### src/rtl/dbf_scan_sequencer.sv
// Per-frame scan-line sequencer driving LUT load, TX burst, settle gap and RX window to all channels.
// Optional overrun counter built only when DBF_SEQ_OVERRUN_CNT_EN is defined.
module dbf_scan_sequencer #(
    parameter int unsigned ADDR_WD       = 10,
    parameter int unsigned RX_SAMPLES    = 1024,
    parameter int unsigned TX_CYCLES     = 64,
    parameter int unsigned SETTLE_CYCLES = 16,
    parameter int unsigned NUM_LINES     = 128,
    parameter int unsigned LINE_WD       = 8
) (
    input  logic               clk,
    input  logic               rst,
    input  logic               frame_start,
    input  logic               abort,
    output logic [ADDR_WD-1:0] dbf_lut_addr,
    output logic               dbf_lut_we,
    output logic               tx_en,
    output logic               start,
    output logic [LINE_WD-1:0] line_idx,
    output logic               busy,
    output logic               line_done,
    output logic               frame_done,
    output logic [7:0]         overrun_cnt
);

    localparam int unsigned CNT_WD = ADDR_WD + 1;

    localparam logic [CNT_WD-1:0]  RxReload     = CNT_WD'(RX_SAMPLES - 1);
    localparam logic [CNT_WD-1:0]  TxReload     = CNT_WD'(TX_CYCLES - 1);
    localparam logic [CNT_WD-1:0]  SettleReload = CNT_WD'(SETTLE_CYCLES - 1);
    localparam logic [LINE_WD-1:0] LastLine     = LINE_WD'(NUM_LINES - 1);

    typedef enum logic [2:0] {
        StIdle,
        StLoad,
        StTx,
        StSettle,
        StRx,
        StNext
    } state_e;

    state_e            state_q;
    logic [CNT_WD-1:0] cnt_q;
    logic              cnt_zero;

    assign cnt_zero = (cnt_q == '0);

    // State and every output are updated together so each output is a plain flop.
    always_ff @(posedge clk or posedge rst) begin
        if (rst) begin
            state_q      <= StIdle;
            cnt_q        <= '0;
            dbf_lut_addr <= '0;
            dbf_lut_we   <= 1'b0;
            tx_en        <= 1'b0;
            start        <= 1'b0;
            line_idx     <= '0;
            busy         <= 1'b0;
            line_done    <= 1'b0;
            frame_done   <= 1'b0;
        end else if (abort && (state_q != StIdle)) begin
            state_q      <= StIdle;
            cnt_q        <= '0;
            dbf_lut_addr <= '0;
            dbf_lut_we   <= 1'b0;
            tx_en        <= 1'b0;
            start        <= 1'b0;
            line_idx     <= '0;
            busy         <= 1'b0;
            line_done    <= 1'b0;
            frame_done   <= 1'b0;
        end else begin
            line_done  <= 1'b0;
            frame_done <= 1'b0;
            case (state_q)
                StIdle: begin
                    if (frame_start && !abort) begin
                        state_q      <= StLoad;
                        cnt_q        <= RxReload;
                        dbf_lut_addr <= '0;
                        dbf_lut_we   <= 1'b1;
                        busy         <= 1'b1;
                    end
                end
                StLoad: begin
                    if (cnt_zero) begin
                        state_q      <= StTx;
                        cnt_q        <= TxReload;
                        dbf_lut_addr <= '0;
                        dbf_lut_we   <= 1'b0;
                        tx_en        <= 1'b1;
                    end else begin
                        cnt_q        <= cnt_q - CNT_WD'(1);
                        dbf_lut_addr <= dbf_lut_addr + ADDR_WD'(1);
                    end
                end
                StTx: begin
                    if (cnt_zero) begin
                        state_q <= StSettle;
                        cnt_q   <= SettleReload;
                        tx_en   <= 1'b0;
                    end else begin
                        cnt_q <= cnt_q - CNT_WD'(1);
                    end
                end
                StSettle: begin
                    if (cnt_zero) begin
                        state_q      <= StRx;
                        cnt_q        <= RxReload;
                        dbf_lut_addr <= '0;
                        start        <= 1'b1;
                    end else begin
                        cnt_q <= cnt_q - CNT_WD'(1);
                    end
                end
                StRx: begin
                    if (cnt_zero) begin
                        state_q      <= StNext;
                        cnt_q        <= '0;
                        dbf_lut_addr <= '0;
                        start        <= 1'b0;
                        line_done    <= 1'b1;
                        frame_done   <= (line_idx == LastLine);
                    end else begin
                        cnt_q        <= cnt_q - CNT_WD'(1);
                        dbf_lut_addr <= dbf_lut_addr + ADDR_WD'(1);
                    end
                end
                StNext: begin
                    if (line_idx == LastLine) begin
                        state_q  <= StIdle;
                        line_idx <= '0;
                        busy     <= 1'b0;
                    end else begin
                        state_q      <= StLoad;
                        cnt_q        <= RxReload;
                        line_idx     <= line_idx + LINE_WD'(1);
                        dbf_lut_addr <= '0;
                        dbf_lut_we   <= 1'b1;
                    end
                end
                default: begin
                    state_q <= StIdle;
                end
            endcase
        end
    end

`ifdef DBF_SEQ_OVERRUN_CNT_EN
    logic frame_accept;

    assign frame_accept = frame_start && !abort && (state_q == StIdle);

    // Counts rejected starts, including those landing on the final NEXT cycle.
    always_ff @(posedge clk or posedge rst) begin
        if (rst) begin
            overrun_cnt <= 8'd0;
        end else if (frame_accept) begin
            overrun_cnt <= 8'd0;
        end else if (frame_start && busy && (overrun_cnt != 8'hFF)) begin
            overrun_cnt <= overrun_cnt + 8'd1;
        end
    end
`else
    assign overrun_cnt = 8'd0;
`endif

endmodule
### config.mk
export PLATFORM = asap7
export DESIGN_NAME = dbf_scan_sequencer
export DESIGN_NICKNAME = d
export VERILOG_FILES = /design/src/rtl/dbf_scan_sequencer.sv
export SDC_FILE = /design/constraint.sdc
export NUM_CORES = 1
export LEC_CHECK = 0
export BUFFER_PORTS_ARGS = -buffer_cell BUFx2_ASAP7_75t_R
export CORE_MARGIN = 1
export CORE_UTILIZATION = 55
export CORNER = TC
export DETAILED_ROUTE_END_ITERATION = 8
export GPL_ROUTABILITY_DRIVEN = 0
export GPL_TIMING_DRIVEN = 0
export PLACE_DENSITY = 0.78
export SYNTH_ARGS = -nofsm -noshare
export SYNTH_HDL_FRONTEND = slang
export SYNTH_SLANG_ARGS = --single-unit
### constraint.sdc
# times in ps, capacitances in fF
create_clock -name clk -period 400 [get_ports clk]
set_input_delay 40 -clock clk [delete_from_list [all_inputs] [get_ports clk]]
set_output_delay 40 -clock clk [all_outputs]
set_load 0.5 [all_outputs]
* Word level (Yosys, flattened, before mapping)
Index checks and enable logic that the tools add are counted.
Word-level totals: flip-flop bits (word level) 38, input port bits 4, logic and storage cells 91
Cells by class: add/sub/neg operators 3, equality and inequality tests 13, muxes and demuxes 44, reductions and logical operators 21
Operators by type and width (count):
- $mux W11 | 7
- $pmux W11 S6 | 1
- $mux W10 | 5
- $pmux W10 S4 | 1
- $mux W8 | 3
- $ne A3 B3 Y1 const B | 7
- $mux W3 | 6
- $pmux W3 S6 | 1
- $mux W1 | 16
- $reduce_and A3 Y1 | 4
- $reduce_bool A3 Y1 | 4
- $logic_not A11 Y1 | 1
- $sub A11 B1 Y11 const B | 1
- $add A10 B1 Y10 const B | 1
- $add A8 B1 Y8 const B | 1
- $eq A8 B7 Y1 const B | 1
- $reduce_and A4 Y1 | 2
- $reduce_bool A7 Y1 | 1
- $eq A3 B2 Y1 const B | 2
- $eq A3 B3 Y1 const B | 2
- $pmux W1 S2 | 3
- $reduce_and A5 Y1 | 1
- $reduce_bool A5 Y1 | 1
- $reduce_bool A4 Y1 | 1
- 7 further kinds | 8

* Logic depth before layout (Yosys ltp)
Gate-level depths: netlist (run 1).
word-level depth 5, gate-level depth with buffers 8, mapped depth without buffers 5

* Worst setup path after synthesis (run 1)
No wires, ideal clock.
path type flip-flop to flip-flop, start reg cnt_q[9], end reg dbf_lut_addr[4], library setup time 28.6 ps, arrival 287.1 ps, setup slack 84.3 ps, stages on the path, launching flop included 8, path buffers 2, cell sequence DFFASRHQNx1 > AND5x2 > AND3x1 > OR4x1 > BUFx3 > BUFx3 > OR3x1 > OAI21x1
Between the ends: word-level cells in the longest chain between the ends 4
Ends and longest elaborated chain:
- from (decl) | line 43 | logic [CNT_WD-1:0] cnt_q;
- from (signal assigned) | line 79 | cnt_q <= RxReload;
- from (signal assigned) | line 88 | cnt_q <= TxReload;
- from (signal assigned) | line 93 | cnt_q <= cnt_q - CNT_WD'(1);
- $logic_not A11 Y1 (*) | line 46 | assign cnt_zero = (cnt_q == '0);
- $mux W10 | line 86, 117
- $pmux W10 S4 | line 75 | case (state_q)
- $mux W10 | line 61 | end else if (abort && (state_q != StIdle)) begin
- to (signal assigned) | line 94 | dbf_lut_addr <= dbf_lut_addr + ADDR_WD'(1);
- to (signal assigned) | line 126 | dbf_lut_addr <= dbf_lut_addr + ADDR_WD'(1);
- to (decl) | line 15 | output logic [ADDR_WD-1:0] dbf_lut_addr,
Every way passes the cells marked *; elsewhere a longest branch is shown, timed or not. A chain may end at the register's enable or synchronous reset.

* Worst setup path after layout (run 1)
Ends and elaborated chain as after synthesis.

==> impl_metrics.yaml, run 1 <==
status:
  outcome: "finished clean"
detailed_routing:
  drtIter0Drc: 55
  wl_per_cell_um: 1.64
  drcViolationCount: 0
  vias: 2859
  via_per_inst: 6.76
  wl_um: 695
  drt_pre_antenna_iters: 3
  drtAntennaViolNets: 0
timing:
  slew_violations: 0
  fmax_mhz: 2890
  relSlewSlack_pct: 68.6
  rsz0062_at_grt: "false"
  finalCriticalPeriod_ps: 346
  setup_viol: 0
  hold_violations: 0
  worst_clock_skew_ps: 5.05
  hold_ws_ps: 2.70
  fin_setup_tns_ps: 0
  period_share_pct: 86.5
  max_slew.worst_pin.slew_ps: 101
power_and_ir_drop:
  power.density_nw_per_um2: 11200
  p_leak_nw: 31.4
  power_w: 0.000492
  vdd_ir_drop_max_uv: 2640
synthesis:
  synthSimpleGateAreaFrac_pct: 26.1
  synth-xor-area-share_pct: 2.56
  synthAdderAreaFrac_pct: 0
  yosysWarnings: 1
  synth_cell_types: 36
  synth_area_leaders: "DFFASRHQNx1 38%, INVx1 4.8%, OA21x2 4.6%"
  synthCells: 284
  avgSynthCellArea_sq_um: 0.132
  ys_ff_latch: 38
  synth_comb_area_leader: "simple AND/OR/NAND/NOR gates"
  synth_ff_type: "DFFASRHQNx1"
  ys_seq_area_share_pct: 38.3
  synth_top_area_share_pct: 38.3
  synth_compound_area_share_pct: 22.6
  synth_common_cells: "41 x INVx1, 38 x DFFASRHQNx1, 19 x BUFx2, 19 x OR3x1, 17 x OA21x2"
  yosys.area.top_type: "DFFASRHQNx1"
  async_flop_share_pct: 100
  synth.most_common_cell: "INVx1"
  netlist_area_sq_um: 37.6
cells_and_area:
  final_util_pct: 66.2
  drive_gt1_share_pct: 31.7
  antenna_cells: 0
  final_nets: 367
  area_delta_synth_final_pct: 17.1
  stdcell_count: 423
clock_tree:
  clk_latency_ps: 54
  htreeDepth: 2
  hold_buffers: 0
  cts.sinks: 38
  cts.clk_slew.worst_paths_ps: 33
  cts_buffer_depth: 2
  cts_tree: "done"
  cts_resized: 0
  cts_setup_buffers: 0
  root_buffer: "BUFx2"
  cts_buffers: 5
grt:
  grt_pass1_vias: 2551
  grtUsageTotal_pct: 8.14
  grt_first_pass_wirelength_um: 1150
  grt_max_degree: 39
  grt-ovfl-total: 0
worst_setup_path:
  timing.rr.end: "dbf_lut_addr[4]"
  worstPathArrival_ps: 380
  cp_max_fo: 10
  cp_data_required_time_ps: 434
  worstRegToRegCells: 7
  critPathCaptureType: "flip-flop"
  r2r-start: "cnt_q[9]"
  r2r_setup_slack_ps: 54
  critPathLaunchType: "flip-flop"
  critPathKind: "reg -> reg"
min_path:
  hold_path.class: "in -> async"
placement:
  numPortBuffers: 26
  hpwl_um: 513
  dp_cells: 414
die:
  start_util_pct: 56.6
  rows: 30
  die_w_um: 10.3
  die_y_um: 10.3
  io_pins: 36
  core_area_sq_um: 66.5
  dieArea_sq_um: 105
job:
  cap_violations: 0
==> per-stage QoR <==
step | worst slack, ps | cell area (sq um)
after floorplan | 84.3 | 39.5
after global placement | 62.7 | 43.2
after detailed placement | 60.7 | 43.2
after CTS | 58.7 | 43.7
after global routing | 49.2 | 44.0
final | 53.8 | 44.0
==> registers in the layout (all words and copies together) (netlist names) <==
signal        cells
cnt_q            11
dbf_lut_addr     10
line_done         1
state_q           3
line_idx          8
tx_en             1
busy              1
dbf_lut_we        1
start             1
frame_done        1
==> how the worst max path moves through the flow <==
stage / from / slack (ps) / cells after the start / endpoint
3_5_place_dp: cnt_q[9] / 61 / 7 / dbf_lut_addr[3]
4_1_cts: cnt_q[9] / 59 / 7 / dbf_lut_addr[4]
2_1_floorplan: cnt_q[9] / 84 / 7 / dbf_lut_addr[4]
6_report: cnt_q[9] / 54 / 7 / dbf_lut_addr[4]
3_3_place_gp: cnt_q[9] / 63 / 7 / dbf_lut_addr[3]
5_1_grt: cnt_q[9] / 49 / 7 / dbf_lut_addr[6]
==> power by group <==
group	switching, W	leakage, nW	total, W	internal [W]
sequential	0.0000246	5.85	0.000142	0.000117
combinational	0.000155	25.1	0.000299	0.000144
clock	0.0000344	0.477	0.0000520	0.0000176
==> cells by family (layout without fill, tap and decap cells) <==
logic type,Yosys count,count (layout)
other,2,46
XOR/XNOR,6,6
AND/OR/NAND/NOR,100,100
flip-flops,38,38
buffers and inverters,66,101
AO/OA/AOI/OAI,72,72
==> cells in the final DEF (no fill, tap or decap), types with 8 or more instances in the layout <==
cell	Yosys	layout
TIEHIx1	1	38
TIELOx1	1	8
AO21x1	16	16
OR3x1	19	19
DFFASRHQNx1	38	38
OA21x2	17	17
OR2x2	8	8
INVx1	41	41
AND3x1	13	13
OAI21x1	13	13
NAND2x1	11	11
BUFx2	19	52
AND2x2	12	12
OR4x1	9	9
==> layer usage <==
layer  share of wire (%)  wire length [um]  GRT usage, %
M7                     0                 0             0
M6                     0                 0             0
M5                   2.9                20          2.30
M4                    10                71          2.58
M3                    51               353          16.1
M2                    36               249          18.8
==> layout make-up <==
cell class	count	area, sq um
fillers	397	22.5
well taps	60	1.75
inverters	41	1.79
flip-flops and latches	38	14.4
tie cells	46	2.01
repair buffers	28	2.25
multi-input cells	178	19.3
clock buffers	7	0.510
plain buffers	25	2.03
==> worst max-delay path, cell delays in order (launching register included) <==
cell and delay [ps]:
DFFASRHQNx1 83, AND5x2 51, AND3x1 42, OR4x1 45, BUFx3 27, BUFx3 31
OR3x1 35, OAI21x1 9
Power figures use the tool's default switching activity.
==> run 2: changes to the inputs <==
--- a/config.mk
+++ b/config.mk
@@ -14,4 +14,5 @@
 export GPL_TIMING_DRIVEN = 0
 export PLACE_DENSITY = 0.78
+export SLEW_MARGIN = 10
 export SYNTH_ARGS = -nofsm -noshare
 export SYNTH_HDL_FRONTEND = slang
==> constraint.sdc (replaced) <==
# times in ps, capacitances in fF
create_clock -name clk -period 354 [get_ports clk]
set_input_delay 35.4 -clock clk [delete_from_list [all_inputs] [get_ports clk]]
set_output_delay 35.4 -clock clk [all_outputs]
set_load 1 [all_outputs]
==> run 2 against run 1 <==
Flip-flop and latch count stayed put. Global-route usage hardly changed. Register-to-register slack worse by 44 ps. Largest cell class unchanged. Largest power group unchanged. Core utilization is 0.50 points lower.
==> impl_metrics.yaml, run 2 (synthesis results as in run 1) <==
status:
  outcome: "finished clean"
worst_setup_path:
  critPathCaptureType: "flip-flop"
  path_cells: "AND5x2 > AND3x1 > OR4x1 > BUFx3 > BUFx3 > OR3x1 > OAI21x1"
  r2r_setup_slack_ps: 10
  worstPathArrival_ps: 377
  worstRegToRegCells: 7
  timing.rr.end: "dbf_lut_addr[6]"
  cp_max_fo: 10
  cp_data_required_time_ps: 387
  critPathKind: "reg -> reg"
  crit_start: "cnt_q[9]"
  critPathMaxStageDelay_ps: 82
  crit_top_cell: "BUFx3"
  critPathLaunchType: "flip-flop"
  cp_slowest_cell: "DFFASRHQNx1"
  r2r-start: "cnt_q[9]"
clock_tree:
  cts.clk_slew.worst_paths_ps: 33
  htreeDepth: 2
  cts_buffers: 5
  root_buffer: "BUFx2"
  hold_buffers: 0
  cts_setup_buffers: 0
  cts_resized: 0
  cts_tree: "done"
  cts_buffer_depth: 2
  cts.sinks: 38
  clk_latency_ps: 53
power_and_ir_drop:
  vdd_ir_drop_max_uv: 2790
  power.density_nw_per_um2: 12700
  p_leak_nw: 31.0
detailed_routing:
  vias: 2767
  drt_pre_antenna_iters: 3
  via_per_inst: 6.57
  drtAntennaViolNets: 0
  drcViolationCount: 0
  wl_um: 677
  wl_per_cell_um: 1.61
  drtIter0Drc: 77
cells_and_area:
  final_nets: 365
  drive_gt1_share_pct: 31.6
  top_regs: "cnt_q: 11 flops, dbf_lut_addr: 10 flops, line_idx: 8 flops"
  final_util_pct: 65.7
  stdcell_area_sq_um: 43.7
  final_cell_mix: "52 x BUFx2, 40 x INVx1, 38 x DFFASRHQNx1, 38 x TIEHIx1, 19 x OR3x1"
  layout.cells.most_common: "BUFx2"
  area_delta_synth_final_pct: 16.2
  largest_register: "cnt_q"
  antenna_cells: 0
  largest_reg_flops: 11
timing:
  finalCriticalPeriod_ps: 344
  max_slew.worst_pin.slew_ps: 160
  hold_violations: 0
  setup_viol: 0
  slew_violations: 0
  period_share_pct: 97.2
  relSlewSlack_pct: 49.9
  worst_clock_skew_ps: 5.19
  fin_setup_tns_ps: 0
  finalWorstSetupSlack_ps: 10.1
  hold_ws_ps: 15.1
  fmax_mhz: 2910
  rsz0062_at_grt: "false"
placement:
  dp_worst_setup_slack_ps: 14.7
  hpwl_um: 510
  placed_area_sq_um: 43.2
  numPortBuffers: 26
grt:
  grt_first_pass_wirelength_um: 1160
  grt_pass1_vias: 2563
  grt-ovfl-total: 0
  grtUsageTotal_pct: 8.11
  grt_max_degree: 39
die:
  rows: 30
  core_area_sq_um: 66.5
  io_pins: 36
  die_w_um: 10.3
  die_y_um: 10.3
  start_util_pct: 56.6
  dieArea_sq_um: 105
min_path:
  hold_path.class: "in -> async"
job:
  cap_violations: 0
run 2: area by class of cell:
type,count,area (sq um)
tap,60,1.75
sequential,38,14.4
tie,46,2.01
clock buffer,7,0.510
timing repair buffer,26,1.90
multi-input combinational,178,19.3
inverter,41,1.81
buffer,25,2.03
fill,413,22.8
run 2: worst max-delay path: cells and delay by family, from the launching register on:
| family | cells | cell delay (ps) |
|---|---|---|
| buf+inv | 2 | 58 |
| simple gates | 4 | 171 |
| compound gates | 1 | 9 |
| flops | 1 | 82 |
run 2: worst max path at each step:
| stage | endpoint | slack, ps |
|---|---|---|
| 5_1_grt | dbf_lut_addr[6] | 4 |
| 3_5_place_dp | dbf_lut_addr[3] | 15 |
| 6_report | dbf_lut_addr[6] | 10 |
| 4_1_cts | dbf_lut_addr[4] | 13 |
| 2_1_floorplan | dbf_lut_addr[4] | 38 |
| 3_3_place_gp | dbf_lut_addr[3] | 17 |
run 2: per-stage QoR:
| stage | total power [W] | instances |
|---|---|---|
| finish | 0.000555 | 421 |
| detailed placement | 0.000498 | 414 |
| global placement | 0.000496 | 414 |
| global route | 0.000578 | 421 |
| CTS | 0.000556 | 421 |
| floorplan | 0.000459 | 328 |
run 2: routing by layer:
metal  vias to the layer above  wire length [um]  GRT usage, %
M6                           0                 0             0
M7                           -                 0             0
M5                           0                22          2.45
M2                        1493               242          18.9
M1                        1087                 -             -
M3                         161               336          15.8
M4                          26                75          2.51
run 2: where the power goes:
part / switching, W / internal, W
Sequential: 0.0000276 / 0.000132
Clock: 0.0000380 / 0.0000200
Combinational: 0.000176 / 0.000161
==> run 3: changes to the inputs <==
BUFFER_PORTS_ARGS = -buffer_cell BUFx3_ASAP7_75t_R   (was -buffer_cell BUFx2_ASAP7_75t_R)
CTS_CLUSTER_DIAMETER = 15   (was not set)
==> run 3 against run 2 <==
Critical path depth unchanged. Setup slack got worse by 1.3 ps. Global-route usage increased by 0.17 points. Critical path type unchanged. Highest routed layer unchanged.
==> impl_metrics.yaml, run 3 (synthesis results as in run 1) <==
status:
  outcome: "finished clean"
clock_tree:
  clk_latency_ps: 54
  cts_buffer_depth: 2
  cts_buffers: 5
  cts_tree: "done"
  cts_setup_buffers: 0
  cts.clk_slew.worst_paths_ps: 36
  cts.sinks: 38
  root_buffer: "BUFx2"
  hold_buffers: 0
  cts_resized: 0
  htreeDepth: 2
detailed_routing:
  drt_pre_antenna_iters: 4
  via_per_inst: 6.81
  wl_per_cell_um: 1.68
  vias: 2867
  drtIter0Drc: 61
  wl_um: 707
  drtAntennaViolNets: 0
  drcViolationCount: 0
power_and_ir_drop:
  p_leak_nw: 32.7
  seqPwrFrac_pct: 28.1
  power.internal_w: 0.000321
  p_sw_share_pct: 43.5
  p_sw_w: 0.000247
  clockPowerShare_pct: 11.6
  comb_power_share_pct: 60.3
  power.density_nw_per_um2: 12900
  vdd_ir_drop_max_uv: 2760
timing:
  relSlewSlack_pct: 47.7
  finalCriticalPeriod_ps: 345
  slew_violations: 0
  fmax_mhz: 2900
  period_share_pct: 97.5
  hold_violations: 0
  rsz0062_at_grt: "false"
  max_slew.worst_pin.slew_ps: 167
  setup_viol: 0
  fin_setup_tns_ps: 0
  worst_clock_skew_ps: 5.84
cells_and_area:
  drive_gt1_share_pct: 31.6
  top_regs: "cnt_q: 11 flops, dbf_lut_addr: 10 flops, line_idx: 8 flops"
  stdcell_count: 421
  final_cell_mix: "40 x INVx1, 38 x DFFASRHQNx1, 38 x TIEHIx1"
  final_nets: 365
  antenna_cells: 0
  layout.cells.most_common: "INVx1"
  largest_reg_flops: 11
  area_delta_synth_final_pct: 17.5
  largest_register: "cnt_q"
grt:
  grt_max_degree: 39
  grt_pass1_vias: 2682
  grtUsageTotal_pct: 8.28
  grt-ovfl-total: 0
  grt_first_pass_wirelength_um: 1180
worst_setup_path:
  critPathCaptureType: "flip-flop"
  critPathKind: "reg -> reg"
  cp_max_fo: 10
  worstPathArrival_ps: 379
  cp_data_required_time_ps: 388
  worstRegToRegCells: 7
  critPathLaunchType: "flip-flop"
placement:
  numPortBuffers: 26
  dp_cells: 414
  hpwl_um: 524
job:
  cap_violations: 0
die:
  rows: 30
  start_util_pct: 56.6
  die_w_um: 10.3
  core_area_sq_um: 66.5
  io_pins: 36
  dieArea_sq_um: 105
  die_y_um: 10.3
min_path:
  hold_path.class: "in -> async"
==> run 3: cell count changes in the layout (fill, tap and decap cells not counted), sizes merged <==
cell	change
BUF	-1
INV	+1
==> run 3: power by group through the flow <==
stage / Clock [W] / Combinational [W] / Sequential, W
2_1_floorplan: 0 / 0.000300 / 0.000159
3_3_place_gp: 0 / 0.000337 / 0.000162
3_5_place_dp: 0 / 0.000341 / 0.000163
4_1_cts: 0.0000672 / 0.000342 / 0.000160
5_1_grt: 0.0000696 / 0.000358 / 0.000162
6_report: 0.0000659 / 0.000343 / 0.000160
==> run 3: path summary, 6_finish.rpt <==
path                                  from         endpoint  slack, ps
max                               cnt_q[9]  dbf_lut_addr[4]          9
min                                    rst      line_idx[2]         11
max reg2reg                       cnt_q[9]  dbf_lut_addr[4]          9
min reg2reg                dbf_lut_addr[8]  dbf_lut_addr[8]         54
max in group asynchronous              rst  dbf_lut_addr[6]        304
min in group clk                     abort         cnt_q[4]         22
==> run 3: cell type report <==
| type | instances | area, sq um |
|---|---|---|
| tie cells | 46 | 2.01 |
| repair buffers | 26 | 2.27 |
| well taps | 60 | 1.75 |
| multi-input cells | 178 | 19.3 |
| inverters | 41 | 1.81 |
| fillers | 379 | 22.3 |
| flip-flops and latches | 38 | 14.4 |
| clock inverters | 1 | 0.0729 |
| plain buffers | 25 | 2.03 |
| clock buffers | 6 | 0.539 |
==> run 3: routing by layer <==
metal,track usage (%),wire [um],up-vias
M1,-,-,1087
M2,18.2,250,1572
M3,17.3,368,180
M4,2.28,69,28
M5,2.41,19,0
M6,0,0,0
M7,0,0,-
==> run 3: critical path: stages (launching register included) <==
cell and delay (ps):
DFFASRHQNx1 83, AND5x2 51, AND3x1 42, OR4x1 45, BUFx3 27, BUFx3 30, OR3x1 35, OAI21x1 9
==> run 3: through the flow <==
step	utilization, %	instance area, sq um	worst slack (ps)	total power, W	hold slack [ps]
after floorplan	-	39.5	38.3	0.000459	54.8
after global placement	65.5	43.6	16.6	0.000499	56.5
after detailed placement	65.5	43.6	13.9	0.000504	56.8
after CTS	66.4	44.2	11.9	0.000568	14.2
after global routing	66.4	44.2	2.89	0.000589	13.7
final	66.4	44.2	8.80	0.000569	10.7
